This run uses the ASAP7 PDK with modified .lib files. The gates' delay, capacitance and power values were changed, so the results differ from those of the original ASAP7. The other PDK files (.lef, .gds, wire RC) are unchanged.

==> src/rtl/multiplicador_shift_add_param.sv <==
// Sequential unsigned N x N -> 2N shift-and-add multiplier built around a
// parameterised carry look-ahead adder (one N-bit add per clock).

// Parameterised carry look-ahead adder: every carry is expanded from the
// generate/propagate terms and C_in rather than rippled from the previous bit.
module somador_carry_look_ahead_param #(
  parameter int unsigned N = 8
) (
  input  logic [N-1:0] A,
  input  logic [N-1:0] B,
  input  logic         C_in,
  output logic [N-1:0] S,
  output logic         C_out
);

  logic [N-1:0] g;
  logic [N-1:0] p;
  logic [N:0]   c;
  logic         prop;

  // Lookahead carries: c[i+1] = g[i] | p[i]g[i-1] | ... | p[i..0]C_in
  always_comb begin
    g    = A & B;
    p    = A ^ B;
    c    = '0;
    prop = 1'b0;
    c[0] = C_in;
    for (int i = 0; i < int'(N); i++) begin
      c[i+1] = g[i];
      prop   = p[i];
      for (int j = i - 1; j >= 0; j--) begin
        c[i+1] = c[i+1] | (prop & g[j]);
        prop   = prop & p[j];
      end
      c[i+1] = c[i+1] | (prop & C_in);
    end
  end

  assign S     = p ^ c[N-1:0];
  assign C_out = c[N];

endmodule

module multiplicador_shift_add_param #(
  parameter int unsigned N = 8
) (
  input  logic           clk,
  input  logic           rst,
  input  logic           start,
  input  logic [N-1:0]   A,
  input  logic [N-1:0]   B,
  output logic [2*N-1:0] P,
  output logic           busy,
  output logic           done
);

  localparam int unsigned CntW = $clog2(N + 1);

  typedef enum logic [1:0] {StIdle, StCalc, StDone} state_e;

  state_e           state_q, state_d;
  logic [N-1:0]     m_q, m_d;
  logic [N-1:0]     acc_q, acc_d;
  logic [N-1:0]     q_q, q_d;
  logic [CntW-1:0]  cnt_q, cnt_d;
  logic [2*N-1:0]   p_q, p_d;

  logic [N-1:0]     add_b;
  logic [N-1:0]     sum;
  logic             c_out;

  // Add the multiplicand only when the current multiplier bit is set.
  assign add_b = q_q[0] ? m_q : '0;

  somador_carry_look_ahead_param #(
    .N (N)
  ) u_cla (
    .A     (acc_q),
    .B     (add_b),
    .C_in  (1'b0),
    .S     (sum),
    .C_out (c_out)
  );

  // Next-state logic: load in idle, shift {C_out, S, Q} right once per calc cycle.
  always_comb begin
    state_d = state_q;
    m_d     = m_q;
    acc_d   = acc_q;
    q_d     = q_q;
    cnt_d   = cnt_q;
    p_d     = p_q;
    unique case (state_q)
      StIdle: begin
        if (start) begin
          m_d     = A;
          q_d     = B;
          acc_d   = '0;
          cnt_d   = '0;
          state_d = StCalc;
        end
      end
      StCalc: begin
        // Carry out is kept as the new MSB of the high half.
        acc_d = {c_out, sum[N-1:1]};
        q_d   = {sum[0], q_q[N-1:1]};
        cnt_d = cnt_q + CntW'(1);
        if (cnt_q == CntW'(N - 1)) begin
          p_d     = {c_out, sum, q_q[N-1:1]};
          state_d = StDone;
        end
      end
      StDone: begin
        state_d = StIdle;
      end
      default: begin
        state_d = StIdle;
      end
    endcase
  end

  // State register with synchronous reset; reset also aborts any multiply.
  always_ff @(posedge clk) begin
    if (rst) begin
      state_q <= StIdle;
      m_q     <= '0;
      acc_q   <= '0;
      q_q     <= '0;
      cnt_q   <= '0;
      p_q     <= '0;
    end else begin
      state_q <= state_d;
      m_q     <= m_d;
      acc_q   <= acc_d;
      q_q     <= q_d;
      cnt_q   <= cnt_d;
      p_q     <= p_d;
    end
  end

  assign P    = p_q;
  assign busy = (state_q == StCalc);
  assign done = (state_q == StDone);

endmodule
==> config.mk <==
export PLATFORM = asap7
export DESIGN_NAME = multiplicador_shift_add_param
export DESIGN_NICKNAME = d
export VERILOG_FILES = /design/src/rtl/multiplicador_shift_add_param.sv
export SDC_FILE = /design/constraint.sdc
export NUM_CORES = 1
export LEC_CHECK = 0
export BC_NLDM_LIB_FILES = /design/modified/asap7sc7p5t_AO_RVT_FF_nldm_211120.lib /design/modified/asap7sc7p5t_INVBUF_RVT_FF_nldm_220122.lib /design/modified/asap7sc7p5t_OA_RVT_FF_nldm_211120.lib /design/modified/asap7sc7p5t_SIMPLE_RVT_FF_nldm_211120.lib /design/modified/asap7sc7p5t_SEQ_RVT_FF_nldm_220123.lib
export BUFFER_PORTS_ARGS = -buffer_cell BUFx2_ASAP7_75t_R
export CORE_ASPECT_RATIO = 0.7
export CORE_UTILIZATION = 50
export CORNER = BC
export CTS_CLUSTER_SIZE = 10
export DETAILED_ROUTE_END_ITERATION = 6
export PLACE_DENSITY = 0.72
export SYNTH_ARGS = -nofsm -noshare
export SYNTH_HDL_FRONTEND = slang
export SYNTH_SLANG_ARGS = --single-unit
==> constraint.sdc <==
# times in ps, capacitances in fF
create_clock -name clk -period 1495 [get_ports clk]
set_clock_uncertainty 15 [all_clocks]
set_input_delay 74.75 -clock clk [delete_from_list [all_inputs] [get_ports clk]]
set_output_delay 74.75 -clock clk [all_outputs]
set_load 2 [all_outputs]
==> asap7_excerpts/config.mk <==
# Some lines of asap7/config.mk
# The design's config.mk overrides what is set with ?=.
export DONT_USE_CELLS          = *x1p*_ASAP7* *xp*_ASAP7*
export DONT_USE_CELLS          += SDF* ICG*
export IO_PLACER_H             ?= M4
export IO_PLACER_V             ?= M5
export PLACE_DENSITY ?= 0.60
export MIN_ROUTING_LAYER       ?= M2
export MIN_CLK_ROUTING_LAYER   ?= M4
export MAX_ROUTING_LAYER       ?= M7
==> asap7_excerpts/tech.lef <==
# Some lines of asap7/lef/asap7_tech_1x_201209.lef
LAYER M1
  TYPE ROUTING ;
  DIRECTION VERTICAL ;
  PITCH 0.036 ;
  WIDTH 0.018 ;
END M1
LAYER M2
  TYPE ROUTING ;
  DIRECTION HORIZONTAL ;
  WIDTH 0.018 ;
  PITCH 0.045 0.036 ;
END M2
LAYER M3
  TYPE ROUTING ;
  DIRECTION VERTICAL ;
  PITCH 0.036 ;
  WIDTH 0.018 ;
END M3
LAYER M4
  TYPE ROUTING ;
  DIRECTION HORIZONTAL ;
  PITCH 0.048 ;
  WIDTH 0.024 ;
END M4
LAYER M5
  TYPE ROUTING ;
  DIRECTION VERTICAL ;
  PITCH 0.048 ;
  WIDTH 0.024 ;
END M5
LAYER M6
  TYPE ROUTING ;
  DIRECTION HORIZONTAL ;
  PITCH 0.064 ;
  WIDTH 0.032 ;
END M6
LAYER M7
  TYPE ROUTING ;
  DIRECTION VERTICAL ;
  PITCH 0.064 ;
  WIDTH 0.032 ;
  TYPE ROUTING ;
  DIRECTION VERTICAL ;
END M7
# Some lines of asap7/lef/asap7sc7p5t_28_R_1x_220121a.lef
SITE asap7sc7p5t
  CLASS CORE ;
  SIZE 0.054 BY 0.270 ;
END asap7sc7p5t
==> asap7_excerpts/setRC.tcl <==
# Some lines of asap7/setRC.tcl
# Resistance in kohm and capacitance in fF, per um of wire. Final timing uses extracted values instead.
set_layer_rc -layer M2 -resistance 4.62311E-02 -capacitance 1.84542E-01
set_layer_rc -layer M3 -resistance 3.63251E-02 -capacitance 1.53955E-01
set_layer_rc -layer M4 -resistance 2.03083E-02 -capacitance 1.89434E-01
set_layer_rc -layer M5 -resistance 1.93005E-02 -capacitance 1.71593E-01
set_layer_rc -layer M6 -resistance 1.18619E-02 -capacitance 1.76146E-01
set_layer_rc -layer M7 -resistance 1.25311E-02 -capacitance 1.47030E-01
set_wire_rc -signal -resistance 3.23151E-02 -capacitance 1.73323E-01
set_wire_rc -clock -resistance 5.13971E-02 -capacitance 1.44549E-01
==> asap7_excerpts/modified/cells.lib <==
/* modified .lib: these are not the original PDK's values */
/* Excerpt of the modified library that the flow read. Cells: for some kinds of gate, the type with
   the most instances after synthesis of run 1. Some cells of the worst setup path after layout of
   run 1 are included. Some of that path's arcs have their delay table, with only the index points
   near the path's slews and loads. Of an arc's conditions, only those that set its delay on the
   path are kept. The other tables are samples, cut to their first index points. All files have the
   units and conditions of the first. Other cells, attributes and tables are omitted. */
/* /design/modified/asap7sc7p5t_AO_RVT_FF_nldm_211120.lib (modified) */
library (asap7sc7p5t_AO_RVT_FF_nldm_211120) {
  delay_model : table_lookup;
  capacitive_load_unit (1,ff);
  leakage_power_unit : "1pW";
  time_unit : "1ps";
  voltage_unit : "1V";
  nom_voltage : 0.77;
  lu_table_template (delay_template_7x7_x1) {
    variable_1 : input_net_transition;
    variable_2 : total_output_net_capacitance;
  }
  cell (AO21x1_ASAP7_75t_R) {
    area : 0.08748;
    leakage_power () {
      value : 50.8494;
    }
    pin (Y) {
      direction : output;
      function : "(A1 * A2) + (B)";
      max_capacitance : 46.08;
      timing () {
        related_pin : "A1";
        timing_sense : positive_unate;
        timing_type : combinational;
        cell_rise (delay_template_7x7_x1) {
          index_1 ("5, 10");
          index_2 ("0.72, 1.44");
          values ( \
            "22.7652, 26.9649", \
            "24.3861, 28.5927" \
          );
        }
      }
    }
    pin (A1) {
      direction : input;
      capacitance : 0.576607;
    }
    pin (A2) {
      direction : input;
      capacitance : 0.589781;
    }
    pin (B) {
      direction : input;
      capacitance : 0.590051;
    }
  }
}
/* /design/modified/asap7sc7p5t_INVBUF_RVT_FF_nldm_220122.lib (modified) */
library (asap7sc7p5t_INVBUF_RVT_FF_nldm_211120) {
  lu_table_template (delay_template_7x7_x1) {
    variable_1 : input_net_transition;
    variable_2 : total_output_net_capacitance;
  }
  cell (BUFx2_ASAP7_75t_R) {
    area : 0.0729;
    leakage_power () {
      value : 106.114;
    }
    pin (Y) {
      direction : output;
      function : "A";
      max_capacitance : 92.16;
      timing () {
        related_pin : "A";
        timing_sense : positive_unate;
        timing_type : combinational;
        cell_rise (delay_template_7x7_x1) {
          index_1 ("5, 10");
          index_2 ("1.44, 2.88, 5.76");
          values ( \
            "15.7846, 18.6293, 23.6737", \
            "17.6812, 20.5187, 25.5662" \
          );
        }
      }
    }
    pin (A) {
      direction : input;
      capacitance : 0.640517;
    }
  }
  cell (INVx1_ASAP7_75t_R) {
    area : 0.04374;
    leakage_power () {
      value : 36.5301;
    }
    pin (Y) {
      direction : output;
      function : "!A";
      max_capacitance : 46.08;
      timing () {
        related_pin : "A";
        timing_sense : negative_unate;
        timing_type : combinational;
        cell_rise (delay_template_7x7_x1) {
          index_1 ("20, 40, 80, 160");
          index_2 ("1.44, 2.88");
          values ( \
            "18.6029, 25.8796", \
            "24.7718, 34.5195", \
            "33.4722, 46.4662", \
            "45.5715, 62.8845" \
          );
        }
      }
    }
    pin (A) {
      direction : input;
      capacitance : 0.635856;
    }
  }
}
/* /design/modified/asap7sc7p5t_OA_RVT_FF_nldm_211120.lib (modified) */
library (asap7sc7p5t_OA_RVT_FF_nldm_211120) {
  lu_table_template (delay_template_7x7_x1) {
    variable_1 : input_net_transition;
    variable_2 : total_output_net_capacitance;
  }
  power_lut_template (power_template_7x7_x1) {
    variable_1 : input_transition_time;
    variable_2 : total_output_net_capacitance;
  }
  cell (OA211x2_ASAP7_75t_R) {
    area : 0.11664;
    leakage_power () {
      value : 107.673;
    }
    pin (Y) {
      direction : output;
      function : "(A1 * B * C) + (A2 * B * C)";
      max_capacitance : 92.16;
      internal_power () {
        related_pin : "C";
        when : "(!A1 * A2 * B)";
        rise_power (power_template_7x7_x1) {
          index_1 ("5, 10, 20");
          index_2 ("1.44, 2.88");
          values ( \
            "0.314432, 0.322652", \
            "0.311516, 0.319458", \
            "0.307897, 0.314607" \
          );
        }
      }
    }
    pin (A1) {
      direction : input;
      capacitance : 0.622341;
    }
    pin (A2) {
      direction : input;
      capacitance : 0.655982;
    }
    pin (B) {
      direction : input;
      capacitance : 0.50257;
    }
    pin (C) {
      direction : input;
      capacitance : 0.51435;
    }
  }
  cell (OA21x2_ASAP7_75t_R) {
    area : 0.10206;
    pin (Y) {
      direction : output;
      function : "(A1 * B) + (A2 * B)";
      max_capacitance : 92.16;
      timing () {
        related_pin : "A2";
        timing_sense : positive_unate;
        timing_type : combinational;
        cell_fall (delay_template_7x7_x1) {
          index_1 ("40, 80");
          index_2 ("1.44, 2.88");
          values ( \
            "43.9033, 48.2089", \
            "55.3463, 59.8655" \
          );
        }
      }
    }
    pin (A1) {
      direction : input;
      capacitance : 0.711111;
    }
    pin (A2) {
      direction : input;
      capacitance : 0.745763;
    }
    pin (B) {
      direction : input;
      capacitance : 0.731769;
    }
  }
}
/* /design/modified/asap7sc7p5t_SIMPLE_RVT_FF_nldm_211120.lib (modified) */
library (asap7sc7p5t_SIMPLE_RVT_FF_nldm_250407) {
  lu_table_template (delay_template_7x7) {
    variable_1 : input_net_transition;
    variable_2 : total_output_net_capacitance;
  }
  power_lut_template (power_template_7x7) {
    variable_1 : input_transition_time;
    variable_2 : total_output_net_capacitance;
  }
  cell (AND2x2_ASAP7_75t_R) {
    area : 0.08748;
    cell_leakage_power : 99.6146;
    leakage_power () {
      value : 99.6146;
    }
    pin (Y) {
      direction : output;
      function : "(A * B)";
      max_capacitance : 92.16;
      timing () {
        related_pin : "A";
        timing_sense : positive_unate;
        timing_type : combinational;
        cell_rise (delay_template_7x7) {
          index_1 ("5, 10, 20");
          index_2 ("1.44, 2.88, 5.76");
          values ( \
            "23.7489, 27.8154, 34.8302", \
            "25.334, 29.3967, 36.4022", \
            "28.1631, 32.2472, 39.2735" \
          );
        }
      }
    }
    pin (A) {
      direction : input;
      capacitance : 0.689943;
    }
    pin (B) {
      direction : input;
      capacitance : 0.703953;
    }
  }
  cell (FAx1_ASAP7_75t_R) {
    area : 0.20412;
    cell_leakage_power : 104.71;
    leakage_power () {
      value : 104.71;
    }
    pin (CON) {
      direction : output;
      function : "(!A * !B) + (!A * !CI) + (!B * !CI)";
      max_capacitance : 46.08;
      timing () {
        related_pin : "CI";
        timing_sense : negative_unate;
        timing_type : combinational;
        when : "(A * !B)";
        cell_fall (delay_template_7x7) {
          index_1 ("20, 40, 80");
          index_2 ("0.72, 1.44, 2.88");
          values ( \
            "21.1764, 25.5381, 33.8096", \
            "26.5744, 32.3242, 42.0464", \
            "33.4025, 40.8688, 53.6817" \
          );
        }
      }
    }
    pin (SN) {
      direction : output;
      function : "(A * B * !CI) + (A * !B * CI) + (!A * B * CI) + (!A * !B * !CI)";
      max_capacitance : 46.08;
    }
    pin (A) {
      direction : input;
      capacitance : 1.79809;
    }
    pin (B) {
      direction : input;
      capacitance : 1.97294;
    }
    pin (CI) {
      direction : input;
      capacitance : 1.45314;
    }
  }
  cell (NAND2x1_ASAP7_75t_R) {
    area : 0.08748;
    cell_leakage_power : 58.4182;
    leakage_power () {
      value : 58.4182;
    }
    pin (Y) {
      direction : output;
      function : "(!A) + (!B)";
      max_capacitance : 46.08;
      timing () {
        related_pin : "A";
        timing_sense : negative_unate;
        timing_type : combinational;
        cell_rise (delay_template_7x7) {
          index_1 ("5, 10");
          index_2 ("0.72, 1.44, 2.88");
          values ( \
            "14.7344, 18.5387, 25.9337", \
            "17.8486, 21.6756, 29.1209" \
          );
        }
      }
      internal_power () {
        related_pin : "B";
        rise_power (power_template_7x7) {
          index_1 ("5, 10");
          index_2 ("0.72, 1.44");
          values ( \
            "0.248632, 0.271836", \
            "0.226767, 0.246899" \
          );
        }
      }
    }
    pin (A) {
      direction : input;
      capacitance : 1.38109;
    }
    pin (B) {
      direction : input;
      capacitance : 1.3831;
    }
  }
  cell (NOR2x1_ASAP7_75t_R) {
    area : 0.08748;
    cell_leakage_power : 36.6983;
    leakage_power () {
      value : 36.6983;
    }
    pin (Y) {
      direction : output;
      function : "(!A * !B)";
      max_capacitance : 46.08;
      timing () {
        related_pin : "A";
        timing_sense : negative_unate;
        timing_type : combinational;
        cell_rise (delay_template_7x7) {
          index_1 ("5, 10");
          index_2 ("0.72, 1.44, 2.88");
          values ( \
            "10.228, 13.0756, 18.6453", \
            "12.0652, 15.0037, 20.6012" \
          );
        }
      }
    }
    pin (A) {
      direction : input;
      capacitance : 0.969602;
    }
    pin (B) {
      direction : input;
      capacitance : 0.982729;
    }
  }
  cell (OR3x1_ASAP7_75t_R) {
    area : 0.08748;
    cell_leakage_power : 48.0524;
    leakage_power () {
      value : 48.0524;
    }
    pin (Y) {
      direction : output;
      function : "(A) + (B) + (C)";
      max_capacitance : 46.08;
      timing () {
        related_pin : "C";
        timing_sense : positive_unate;
        timing_type : combinational;
        cell_fall (delay_template_7x7) {
          index_1 ("5, 10, 20, 40, 80, 160, 320");
          index_2 ("0.72, 1.44, 2.88, 5.76");
          values ( \
            "37.9164, 42.8452, 51.023, 65.1948", \
            "39.6144, 44.5413, 52.7171, 66.8991", \
            "42.8836, 47.7878, 55.9674, 70.1618", \
            "47.7817, 52.8478, 61.2636, 75.6586", \
            "55.4281, 60.7014, 69.365, 84.071", \
            "68.2631, 73.9206, 83.0091, 98.1051", \
            "90.21, 96.503, 106.399, 122.279" \
          );
        }
      }
    }
    pin (A) {
      direction : input;
      capacitance : 0.607936;
    }
    pin (B) {
      direction : input;
      capacitance : 0.570264;
    }
    pin (C) {
      direction : input;
      capacitance : 0.601029;
    }
  }
  cell (XNOR2x2_ASAP7_75t_R) {
    area : 0.16038;
    cell_leakage_power : 94.1626;
    leakage_power () {
      value : 94.1626;
    }
    pin (Y) {
      direction : output;
      function : "(A * B) + (!A * !B)";
      max_capacitance : 92.16;
      timing () {
        related_pin : "B";
        timing_sense : non_unate;
        timing_type : combinational;
        cell_rise (delay_template_7x7) {
          index_1 ("40, 80");
          index_2 ("1.44, 2.88");
          values ( \
            "38.0582, 41.1414", \
            "45.1319, 48.2309" \
          );
        }
      }
    }
    pin (A) {
      direction : input;
      capacitance : 1.2554;
    }
    pin (B) {
      direction : input;
      capacitance : 1.17663;
    }
  }
}
/* /design/modified/asap7sc7p5t_SEQ_RVT_FF_nldm_220123.lib (modified) */
library (asap7sc7p5t_SEQ_RVT_FF_nldm_220123) {
  lu_table_template (delay_template_7x7) {
    variable_1 : input_net_transition;
    variable_2 : total_output_net_capacitance;
  }
  power_lut_template (passive_power_template_7x1) {
    variable_1 : input_transition_time;
  }
  cell (DFFHQNx1_ASAP7_75t_R) {
    area : 0.2916;
    leakage_power () {
      value : 147.684;
    }
    pin (QN) {
      direction : output;
      function : "IQN";
      max_capacitance : 46.08;
      timing () {
        related_pin : "CLK";
        timing_sense : non_unate;
        timing_type : rising_edge;
        cell_fall (delay_template_7x7) {
          index_1 ("40, 80");
          index_2 ("5.76, 11.52, 23.04, 46.08");
          values ( \
            "116.001, 145.271, 199.241, 305.009", \
            "126.255, 155.493, 209.502, 315.277" \
          );
        }
      }
    }
    pin (CLK) {
      direction : input;
      capacitance : 0.54811;
      internal_power () {
        when : "(!D * !QN)";
        fall_power (passive_power_template_7x1) {
          index_1 ("5, 10, 20");
          values ( \
            "1.1679, 1.15847, 1.15008" \
          );
        }
      }
    }
    pin (D) {
      direction : input;
      capacitance : 0.652417;
    }
    ff (IQN,IQNN) {
      clocked_on : "CLK";
      next_state : "!D";
    }
  }
}
Results with the modified .lib:
---- Word level (Yosys, flattened, before mapping) ----
Index checks and enable logic that the tools add are counted.
storage, ports and cells
  flip-flop bits (word level) ............. 46
  bits of input ports ..................... 19
  output and inout bits ................... 18
  logic and storage cells ................. 108
cells by class
  add/subtract/negate cells ............... 1
  eq/ne operators ......................... 5
  muxes and demuxes ....................... 10
  bitwise logic cells ..................... 80
  reductions and logical operators ........ 6
operators with widths
  cell                 count
  $and 1x1->1          49
  $pmux 8 s2           2
  $or 1x1->1           28
  $mux 8               3
  $xor 8x8->8          2
  $and 8x8->8          1
  $pmux 4 s2           1
  $reduce_and 2->1     4
  $add 4x1->4 const B  1
  $eq 4x3->1 const B   1
  $mux 2               2
  $mux 4               1
  $pmux 2 s2           1
  $eq 2x1->1 const B   1
  $eq 2x2->1 const B   1
  $logic_not 2->1      1
  $ne 2x1->1 const B   1
  $ne 2x2->1 const B   1
  $reduce_bool 2->1    1

---- Longest topological paths before layout ----
Gate-level depths: netlist of run 1.
  depth after elaboration ................. 11
  mapped depth ............................ 10

---- Cells and area by module ----
From an unflattened synthesis of run 1, not the netlist that was laid out.
unflattened totals
  cells, all modules ...................... 267
  area total of the unflattened synthesis .. 35.736 µm²
modules (own cells, without submodules)
  module                          times used  cells an instance  area each (µm²)  seq. area each (µm²)
  multiplicador_shift_add_param   1           219                29.320           13.414
  somador_carry_look_ahead_param  1           48                 6.415            0.000

---- Least setup slack after synthesis of run 1 ----
No wires, ideal clock.
  kind .................................... flip-flop to flip-flop
  start ................................... reg m_q[0]
  end ..................................... reg p_q[11], in the netlist P[11]
  library setup time ...................... 24.0 ps
  arrival ................................. 452.7 ps
  data required time ...................... 1456.0 ps
  path slack .............................. 1003.2 ps
  stages on the path, launching flop included .. 11
  buffers on the path ..................... 1
  clock period less this slack ............ 491.8 ps
  cell sequence ........................... DFFHQNx1 > OR3x1 > BUFx3 > OA21x2 > OA33x2 > INVx1 > FAx1 > XNOR2x2 > XNOR2x2 > OR3x1 > OA211x2
between the ends
  longest elaborated chain between the ends .. 5
ends and longest elaborated chain
  what                    line  text
  start, declared         62    logic [N-1:0] m_q, m_d;
  start signal, assigned  133   m_q <= m_d;
  $mux 8                  73    assign add_b = q_q[0] ? m_q : '0;
  $and 8x8->8             23    g = A & B;
  $and 1x1->1             32    c[i+1] = c[i+1] | (prop & g[j]);
  $or 1x1->1              32
  $xor 8x8->8             39    assign S = p ^ c[N-1:0];
  end signal, assigned    137   p_q <= p_d;
  end, declared           66    logic [2*N-1:0] p_q, p_d;
No other way between the ends.
A chain may end at the register's enable or synchronous reset.

---- Final worst setup path of run 1 ----
  start ................................... reg q_q[0]
  end ..................................... reg p_q[11], in the netlist P[11]
between the ends
  longest elaborated chain between the ends .. 7
  elaborated cells between the ends (all ways) .. 12
  those cells by class .................... mux: 1; bitwise: 11
ends and longest elaborated chain
  what                                               line    text
  start, declared                                    64      logic [N-1:0] q_q, q_d;
  start signal, assigned                             135     q_q <= q_d;
  $mux 8 *                                           73
  $xor 8x8->8 / $and 8x8->8 (equally long branches)  24, 23
  $and 1x1->1 (on tied branches)                     32, 33
  $or 1x1->1 (tied with other cells)                 32
  $or 1x1->1 / $and 1x1->1 (equally long branches)   32
  $or 1x1->1                                         32
  $xor 8x8->8 *                                      39
Every way passes the cells marked *; elsewhere a longest branch is shown, timed or not.

---- Use of the excerpt's cells after synthesis of run 1 ----
cells by type
  cell                           count  area of all instances (µm²)
  DFFHQNx1                       46     13.414
  INVx1                          37     1.618
  OA211x2                        28     3.266
  NAND2x1                        22     1.925
  OR3x1                          19     1.662
  BUFx2                          15     1.094
  NOR2x1                         14     1.225
  OA21x2                         11     1.123
  AND2x2                         10     0.875
  XNOR2x2                        8      1.283
  AO21x1                         8      0.700
  FAx1                           2      0.408
  types not in the excerpt (27)  61     7.567
  total                          281    36.158

---- Slew, load and delay along the final worst setup path of run 1 ----
Loads are pin plus wire capacitance. Wire resistance can move a delay away from a plain table lookup.
launch
  kind .................................... flip-flop to flip-flop
  launch clock arrival .................... 53.9 ps
arcs
  cell      pins       transitions   input wire delay (ps)  input transition (ps)  fanout  output load (fF)  arc delay (ps)
  DFFHQNx1  CLK to QN  rise to fall  0.0                    42.3                   21      18.35             176.3
  OR3x1     C to Y     fall to fall  0.6                    204.4                  3       3.10              90.6
  OA21x2    A2 to Y    fall to fall  0.1                    44.7                   1       0.83              43.4
  OA33x2    B3 to Y    fall to fall  0.1                    13.0                   5       4.98              57.2
  INVx1     A to Y     fall to rise  0.6                    44.9                   1       1.53              26.4
  FAx1      CI to CON  rise to fall  0.1                    32.1                   1       1.23              28.1
  XNOR2x2   B to Y     fall to rise  0.1                    45.5                   1       1.39              38.9
  XNOR2x2   A to Y     rise to fall  0.1                    14.4                   2       1.23              36.0
  OR3x1     C to Y     fall to fall  0.1                    11.9                   1       0.55              39.1
  OA211x2   B to Y     fall to fall  0.0                    17.5                   1       0.72              47.4
at the end point
  arrival ................................. 639.2 ps
  data required time ...................... 1530.4 ps
  path slack .............................. 891.2 ps

Results with the modified .lib:
==> results of run 1 <==
-- power breakdown --
group / switching [uW] / internal [uW]
registers: 3.15 / 77.6
logic: 6.35 / 7.43
clock network: 17.4 / 16.3
total: 26.9 / 101
-- placed cells by master (no fill, tap or decap), types with 3 or more instances in the layout --
cell type / instances
AND2x2: 10
AND3x1: 6
AO21x1: 8
AO32x1: 6
AOI211x1: 6
BUFx2: 41
DFFHQNx1: 46
INVx1: 37
NAND2x1: 22
NOR2x1: 14
OA211x2: 28
OA21x2: 11
OA31x2: 3
OAI21x1: 5
OR2x2: 5
OR3x1: 19
XNOR2x2: 8
-- registers in the layout (all words and copies together) (netlist names) --
name,cells
cnt_q,4
acc_q,8
state_q,2
q_q,8
P,16
m_q,8
-- through the flow --
| step | setup WS, ps | utilization (%) | std cells | cell area (um^2) |
|---|---|---|---|---|
| 2_1_floorplan | 1003 | - | 281 | 36.2 |
| 3_3_place_gp | 898 | 54.8 | 351 | 38.8 |
| 6_report | 891 | 56.2 | 359 | 39.8 |
| 5_1_grt | 876 | 56.2 | 359 | 39.8 |
| 3_5_place_dp | 891 | 54.8 | 351 | 38.8 |
| 4_1_cts | 894 | 56.2 | 359 | 39.8 |
-- metal layers --
layer  share of wire, %  vias up  routed length (um)  global-route usage [%]
M1                    -     1014                   -                       -
M2                   43     1355                 284                    17.8
M3                   45      102                 297                    14.2
M4                  8.3       26                  54                    3.22
M5                  2.8        0                  18                    2.34
M6                    0        0                   0                       0
M7                    0        -                   0                       0
-- how the worst min path moves through the flow --
stage	slack [ps]	start	endpoint	depth (start not counted)
2_1_floorplan	67	B[0]	q_q[0]$_SDFFE_PP0P_	1
3_3_place_gp	77	state_q[0]$_SDFFE_PP0P_	state_q[0]$_SDFFE_PP0P_	1
3_5_place_dp	78	state_q[0]$_SDFFE_PP0P_	state_q[0]$_SDFFE_PP0P_	1
4_1_cts	15	B[1]	q_q[1]$_SDFFE_PP0P_	2
5_1_grt	11	B[1]	q_q[1]$_SDFFE_PP0P_	2
6_report	16	B[1]	q_q[1]$_SDFFE_PP0P_	2
-- cells by family after synthesis --
logic type	count (synthesis)	share of synthesized area, %
adder cells (fa/ha/maj)	3	1.49
AND/OR/NAND/NOR	88	22.2
buffers and inverters	58	9.11
flip-flops	46	37.1
AO/OA/AOI/OAI	78	26.5
XOR/XNOR	8	3.55
-- critical path, cell delays in order, from the launching register on --
cell,delay [ps]
DFFHQNx1,176
OR3x1,91
OA21x2,43
OA33x2,57
INVx1,26
FAx1,28
XNOR2x2,39
XNOR2x2,36
OR3x1,39
OA211x2,47
-- area by class of cell --
type                            count  share of cell area (%)
Inverter                           39                    4.35
Sequential cell                    46                    33.7
Timing Repair Buffer               37                    6.81
Tap cell                           52                    3.81
Clock inverter                      1                   0.256
Multi-Input combinational cell    177                    48.8
Clock buffer                        7                    2.31
==> summary.md, run 1 <==
| Metric | Value |
|---|---|
| Type of destination of the critical path | flop |
| Vias in the first global route | 2412 |
| Cell with the most instances after synthesis | DFFHQNx1 |
| Crit path from | q_q[0]$_SDFFE_PP0P_ |
| Starting density of the core | 51.0% |
| Cts bufs inserted | 5 |
| CTS Hold Bufs | 0 |
| Register Area | 13.4 um^2 |
| Max Fclk | 1660 MHz |
| Netlist Area Pre-Place | 36.2 um^2 |
| Multi-input gate area | 19.4 um^2 |
| CP arrival | 639 ps |
| Worst-Margin Slew | 235 ps |
| Critical Path End | P[11]$_SDFFE_PP0P_ |
| GRT overflow | 0 |
| First-pass GRT wire length | 1080 um |
| H-tree Lvls | 2 |
| R2R setup slack | 891 ps |
| Top cell type by total area after synthesis | DFFHQNx1 |
| Distinct cell type count after synthesis | 39 |
| Status | complete, no violations |
| Layout area overhead | 10.2% |
| Main synth FF type | DFFHQNx1 |
| Synthesized area per cell | 0.129 um^2 |
| Final Hold Vio Count | 0 |
| Core ar. | 70.9 um^2 |
| Total power | 128 uW |
| Post-route setup TNS | 0 ps |
| Worst R2R Path Depth | 9 |
| Vias | 2497 |
| Synthesized net count | 302 |
| Inserted Diodes | 0 |
| Final slew viol count | 0 |
| Max-Cap Viols | 0 |
| Post-CTS resize count | 0 |
| Io pins | 37 |
| Skew-Pair Late Insertion Delay | 55 ps |
| Max clock buf depth | 2 |
| Yosys reg bits | 46 |
| Vias per inst | 6.96 |
| Most frequent cells after synthesis | 46 x DFFHQNx1, 37 x INVx1, 28 x OA211x2 |
| Critical path class | flop to flop |
| Final hold slack | 16.2 ps |
| Yosys warning count | 1 |
| Nature of the critical path startpoint | flop |
| Final Setup Violations | 0 |
| Unrepaired setup endpoints after global routing | false |
| Async SR Flop Fraction | 0% |
| Clock root buffer | BUFx2 |
| Post-route ant nets | 0 |
| Final worst-path cycle share | 40.4% |
| Filler instances | 369 |
| Pwr/cell area | 3220 nW/um^2 |
| HPWL Detailed | 455 um |
| Minimum clock period | 604 ps |
| RR Startpoint | q_q[0]$_SDFFE_PP0P_ |
| Critical Path RT | 1530 ps |
| CTS tree | done |
| Final #Nets | 327 |
| Rel. slew slack | 26.6% |
| Width of the die | 12.2 um |
| Peak VDD IR | 0.00142 V |
| DR WL/cell | 1.82 um |
| Synth Instances | 281 |
| Synth top area share | 37.1% |
| Iteration-0 DRC Markers | 33 |
| Clk slew on worst S/H paths | 42 ps |
| CTS Sinks | 46 |
| Port Buffers | 36 |
| Detailed Route WL | 654 um |
| Synth top area cells | DFFHQNx1 37%, OA211x2 9.0%, NAND2x1 5.3% |
| Cell Rows | 26 |
| GRT Overall Usage | 7.72% |
| Routability cong. | 0.526 |
| Leakage | 0.0235 uW |
| Setup bufs post-CTS | 0 |
| Hold Crit Class | input pin to flop |
| Crit-path max FO | 21 |
| Die area | 111 um^2 |
| Die Ht | 9.12 um |
| Fraction of layout cells with a size suffix above 1 | 40.1% |
| # DRC | 0 |
| Largest net degree at the start of global routing | 37 |
| Reg-to-reg endpoint | P[11]$_SDFFE_PP0P_ |
| Router iterations before antenna repair | 4 |
| Sequential element share of the synthesized area | 37.1% |
(Power assumes the default switching activity.)
==> inputs of run 2 (changes only) <==
==> constraint.sdc (replaced) <==
# times in ps, capacitances in fF
create_clock -name clk -period 590 [get_ports clk]
set_clock_uncertainty 15 [all_clocks]
set_input_delay 29.5 -clock clk [delete_from_list [all_inputs] [get_ports clk]]
set_output_delay 29.5 -clock clk [all_outputs]
set_load 2 [all_outputs]
Results with the modified .lib:
==> run 2 against run 1 <==
  * Non-clock buffer count increased by 27
  * Cell area increased by 4.3%
  * Via count increased by 3.1%
  * Critical path type unchanged
==> summary.md, run 2 (synthesis results as in run 1) <==
| Metric | Value |
|---|---|
| Status | complete, no violations |
| Critical Path RT | 616 ps |
| Final hold slack | 4.14 ps |
| # DRC | 0 |
| M4 WL | 60 um |
| Hold Crit Depth | 4 |
| Starting density of the core | 51.0% |
| Max Fclk | 1930 MHz |
| Post-route setup TNS | 0 ps |
| M3 WL | 284 um |
| Final Hold Vio Count | 0 |
| Slowest cell on the critical path | DFFHQNx1 |
| Max stage delay on crit path | 137 ps |
| Worst R2R Path Depth | 5 |
| Hold Crit Class | input pin to flop |
| Vias per inst | 6.67 |
| Clk slew on worst S/H paths | 41 ps |
| Pwr/cell area | 7470 nW/um^2 |
| First-pass GRT wire length | 1090 um |
| Peak VDD IR | 0.00310 V |
| Iteration-0 DRC Markers | 67 |
| Wl on M2 | 303 um |
| H-tree Lvls | 2 |
| Clock root buffer | BUFx2 |
| Detailed Route WL | 663 um |
| HP Start | B[0] |
| Leakage | 0.0246 uW |
| DR WL/cell | 1.72 um |
| Worst Hold Path EP | q_q[0]$_SDFFE_PP0P_ |
| Critical path class | flop to flop |
| Max-Cap Viols | 0 |
| Rel. slew slack | 50.9% |
| Type of destination of the critical path | flop |
| Fin area | 41.6 um^2 |
| R2R setup slack | 71 ps |
| Crit-path max FO | 25 |
| Vias | 2575 |
| Max reg flops | 16 |
| Worst-Margin Slew | 157 ps |
| Max clock buf depth | 2 |
| Commonest cells after routing, fill and taps aside | 66 x BUFx2, 46 x DFFHQNx1, 38 x INVx1 |
| Cell Rows | 26 |
| GRT Overall Usage | 7.70% |
| Commonest non-fill, non-tap cell in the layout | BUFx2 |
| HPWL Detailed | 461 um |
| Placed cell areas | 39.0 um^2 |
| Nature of the critical path startpoint | flop |
| Fin cells | 386 |
| Die Ht | 9.12 um |
| Final #Nets | 354 |
| Die area | 111 um^2 |
| Inserted Diodes | 0 |
| Layout area overhead | 15.0% |
| Largest net degree at the start of global routing | 37 |
| Core ar. | 70.9 um^2 |
| Fraction of layout cells with a size suffix above 1 | 44.6% |
| CTS tree | done |
| RR Startpoint | state_q[1]$_SDFFE_PP0P_ |
| Final slew viol count | 0 |
| Final Setup Violations | 0 |
| Routability cong. | 0.520 |
| Cts bufs inserted | 5 |
| GRT overflow | 0 |
| Post-CTS resize count | 0 |
| Port Buffers | 36 |
| Placed insts | 353 |
| Skew-Pair Late Insertion Delay | 54 ps |
| Total power | 311 uW |
| Crit-path cells | NAND2x1 > NOR2x2 > OR3x4 > INVx2 > OR3x2 |
| Router iterations before antenna repair | 3 |
| Width of the die | 12.2 um |
| Io pins | 37 |
| Post-route ant nets | 0 |
| Final worst-path cycle share | 88.0% |
| CP arrival | 545 ps |
| Reg-to-reg endpoint | P[12]$_SDFFE_PP0P_ |
| CTS Sinks | 46 |
| Vias in the first global route | 2386 |
| Minimum clock period | 519 ps |
| Unrepaired setup endpoints after global routing | false |
-- run 2: repair_timing --
action,CTS,global route
hold buffers,24,1
endpoints found under the hold margin,18,1
setup buffers,0,0
-- run 2: stage by stage --
stage | setup slack (ps) | util (%)
5_1_grt | 55.3 | 58.6
3_5_place_dp | 76.3 | 55.0
4_1_cts | 74.1 | 58.5
2_1_floorplan | 98.2 | -
6_report | 70.7 | 58.6
3_3_place_gp | 82.4 | 55.0
-- run 2: power by group --
part	internal (uW)	total (uW)	switching (uW)
Combinational	21.6	40.2	18.6
Clock	25.9	67.6	41.8
Sequential	196	203	6.48
Total	244	311	66.8
-- run 2: cell type report --
cell class	count	area (um^2)
flip-flops and latches	46	13.4
well taps	52	1.52
repair buffers	64	4.71
multi-input cells	177	19.4
inverters	39	1.74
clock inverters	2	0.146
clock buffers	6	0.598
fillers	392	29.3
-- run 2: worst max path at each step --
stage                                  from  cells past startpoint  slack (ps)                 end
finish              state_q[1]$_SDFFE_PP0P_                      5          71  P[12]$_SDFFE_PP0P_
global route        state_q[1]$_SDFFE_PP0P_                      5          55  P[12]$_SDFFE_PP0P_
CTS                 state_q[1]$_SDFFE_PP0P_                      5          74  P[12]$_SDFFE_PP0P_
detailed placement  state_q[1]$_SDFFE_PP0P_                      5          76  P[12]$_SDFFE_PP0P_
global placement        m_q[0]$_SDFFE_PP0P_                      9          82  P[11]$_SDFFE_PP0P_
floorplan               m_q[0]$_SDFFE_PP0P_                     10          98  P[11]$_SDFFE_PP0P_
-- run 2: metal layers --
layer,vias to the layer above,global-route usage [%],share of wire [%]
M1,1068,-,-
M2,1376,18.5,46
M3,107,13.6,43
M4,24,3.57,9.0
M5,0,1.90,2.3
M6,0,0,0
M7,-,0,0
-- run 2: worst max-delay path: cells and delay by family, from the launching register on --
family	cells	cell delay (ps)
flops	1	137
simple gates	4	339
buf+inv	1	12
==> inputs of run 3 (changes only) <==
--- a/config.mk
+++ b/config.mk
@@ -13,6 +13,7 @@
 export CTS_CLUSTER_SIZE = 10
 export DETAILED_ROUTE_END_ITERATION = 6
 export PLACE_DENSITY = 0.72
+export RECOVER_POWER = 50
 export SYNTH_ARGS = -nofsm -noshare
 export SYNTH_HDL_FRONTEND = slang
 export SYNTH_SLANG_ARGS = --single-unit
Results with the modified .lib:
==> run 3 against run 2 <==
  * Core utilization barely moved
  * Clock power barely moved
  * Register-to-register slack got worse by 3 ps
  * Total power barely moved
  * Sequential power barely moved
  * Setup slack got worse by 2.6 ps
  * Wire length rose by 0.30%
  * Critical endpoint unchanged
  * Largest power group unchanged
  * Highest routed layer unchanged
==> summary.md, run 3 (synthesis results as in run 1) <==
| Metric | Value |
|---|---|
| Router iterations before antenna repair | 3 |
| Die Ht | 9.12 um |
| Crit path from | state_q[1]$_SDFFE_PP0P_ |
| Max Fclk | 1920 MHz |
| Clk slew on worst S/H paths | 41 ps |
| CTS tree | done |
| Port Buffers | 36 |
| CP top delay family | simple AND/OR/NAND/NOR gates |
| Hold Crit Class | input pin to flop |
| GRT Overall Usage | 7.70% |
| M4 WL | 60 um |
| Leakage | 0.0246 uW |
| CTS Sinks | 46 |
| Peak VDD IR | 0.00310 V |
| Iteration-0 DRC Markers | 73 |
| Filler instances | 392 |
| GRT overflow | 0 |
| RR Startpoint | state_q[1]$_SDFFE_PP0P_ |
| Crit-path cells | NAND2x1 > NOR2x2 > OR3x4 > INVx2 > OR3x2 |
| Starting density of the core | 51.0% |
| Rel. slew slack | 49.9% |
| Setup bufs post-CTS | 0 |
| CP arrival | 548 ps |
| CP bufs+invs | 1 |
| Width of the die | 12.2 um |
| HPWL Detailed | 461 um |
| Final Hold Vio Count | 0 |
| Commonest non-fill, non-tap cell in the layout | BUFx2 |
| DR WL/cell | 1.72 um |
| Io pins | 37 |
| Final Setup Violations | 0 |
| Fraction of layout cells with a size suffix above 1 | 44.6% |
| Vias per inst | 6.67 |
| Layout area overhead | 14.9% |
| HP Start | B[0] |
| Minimum clock period | 522 ps |
| Final worst-path cycle share | 88.5% |
| Die area | 111 um^2 |
| Cts bufs inserted | 5 |
| Worst-Margin Slew | 160 ps |
| Routability cong. | 0.520 |
| Cell Rows | 26 |
| Largest net degree at the start of global routing | 37 |
| Final slew viol count | 0 |
| Critical Path RT | 616 ps |
| Clock root buffer | BUFx2 |
| Vias in the first global route | 2386 |
| # DRC | 0 |
| Max reg flops | 16 |
| Type of destination of the critical path | flop |
| Commonest cells after routing, fill and taps aside | 68 x BUFx2, 46 x DFFHQNx1, 38 x INVx1 |
| Core ar. | 70.9 um^2 |
| Skew-Pair Late Insertion Delay | 54 ps |
| H-tree Lvls | 2 |
| First-pass GRT wire length | 1090 um |
| Post-route ant nets | 0 |
| Final #Nets | 354 |
| Final core occ | 58.6% |
| Vias | 2576 |
| Nature of the critical path startpoint | flop |
| M3 WL | 283 um |
| Wl on M2 | 307 um |
| Post-route setup TNS | 0 ps |
| Total power | 311 uW |
| Unrepaired setup endpoints after global routing | false |
| Inserted Diodes | 0 |
| Max clock buf depth | 2 |
| Slowest cell on the critical path | DFFHQNx1 |
| Max stage delay on crit path | 139 ps |
| Critical path class | flop to flop |
| Status | complete, no violations |
| Crit-path max FO | 25 |
| Max-Cap Viols | 0 |
| Pwr/cell area | 7480 nW/um^2 |
| Detailed Route WL | 665 um |
-- run 3: cell count changes in the layout (fill, tap and decap cells not counted) --
cell   delta
BUFx3     -2
BUFx2     +2
-- run 3: worst min-delay path, delay by kind of cell --
family,cells,cell delay (ps)
AOI/OAI and AO/OA,1,27
buffers and inverters,3,44
-- run 3: repair_timing --
action                                 CTS  global route
hold buffers                            24             1
gates resized for setup                  0             0
endpoints found under the hold margin   18             1
-- run 3: layer usage --
metal | global-route usage, % | up-vias | part of all wire (%)
M1 | - | 1068 | -
M2 | 18.5 | 1378 | 46
M3 | 13.6 | 109 | 43
M4 | 3.57 | 21 | 9.0
M5 | 1.90 | 0 | 2.0
M6 | 0 | 0 | 0
M7 | 0 | - | 0
-- run 3: cell type report --
class | instances | area [um^2] | share of cell area (%)
Multi-Input combinational cell | 177 | 19.4 | 46.8
Sequential cell | 46 | 13.4 | 32.3
Timing Repair Buffer | 64 | 4.68 | 11.3
Inverter | 39 | 1.74 | 4.18
Tap cell | 52 | 1.52 | 3.65
Clock buffer | 6 | 0.598 | 1.44
Clock inverter | 2 | 0.146 | 0.351
-- run 3: path summary, 6_finish.rpt --
kind | end | slack (ps) | depth (start not counted)
setup / recovery | P[12]$_SDFFE_PP0P_ | 68 | 5
setup reg to reg | P[12]$_SDFFE_PP0P_ | 68 | 5
hold / removal | q_q[0]$_SDFFE_PP0P_ | 4 | 4
hold reg to reg | state_q[0]$_SDFFE_PP0P_ | 84 | 1
-- run 3: through the flow --
stage               hold slack, ps  setup slack (ps)  std cells  cell area [um^2]
global placement              37.2              82.4        353              39.0
finish                        3.58              68.1        386              41.5
detailed placement            37.3              76.3        353              39.0
floorplan                     22.0              98.2        281              36.2
global route                 0.855              56.9        386              41.5
CTS                          0.763              74.1        385              41.5
-- run 3: report_power, final --
part	leakage, uW	switching (uW)	internal, uW
clock	0.000653	41.8	25.9
combinational	0.0166	18.6	21.5
sequential	0.00736	6.48	196
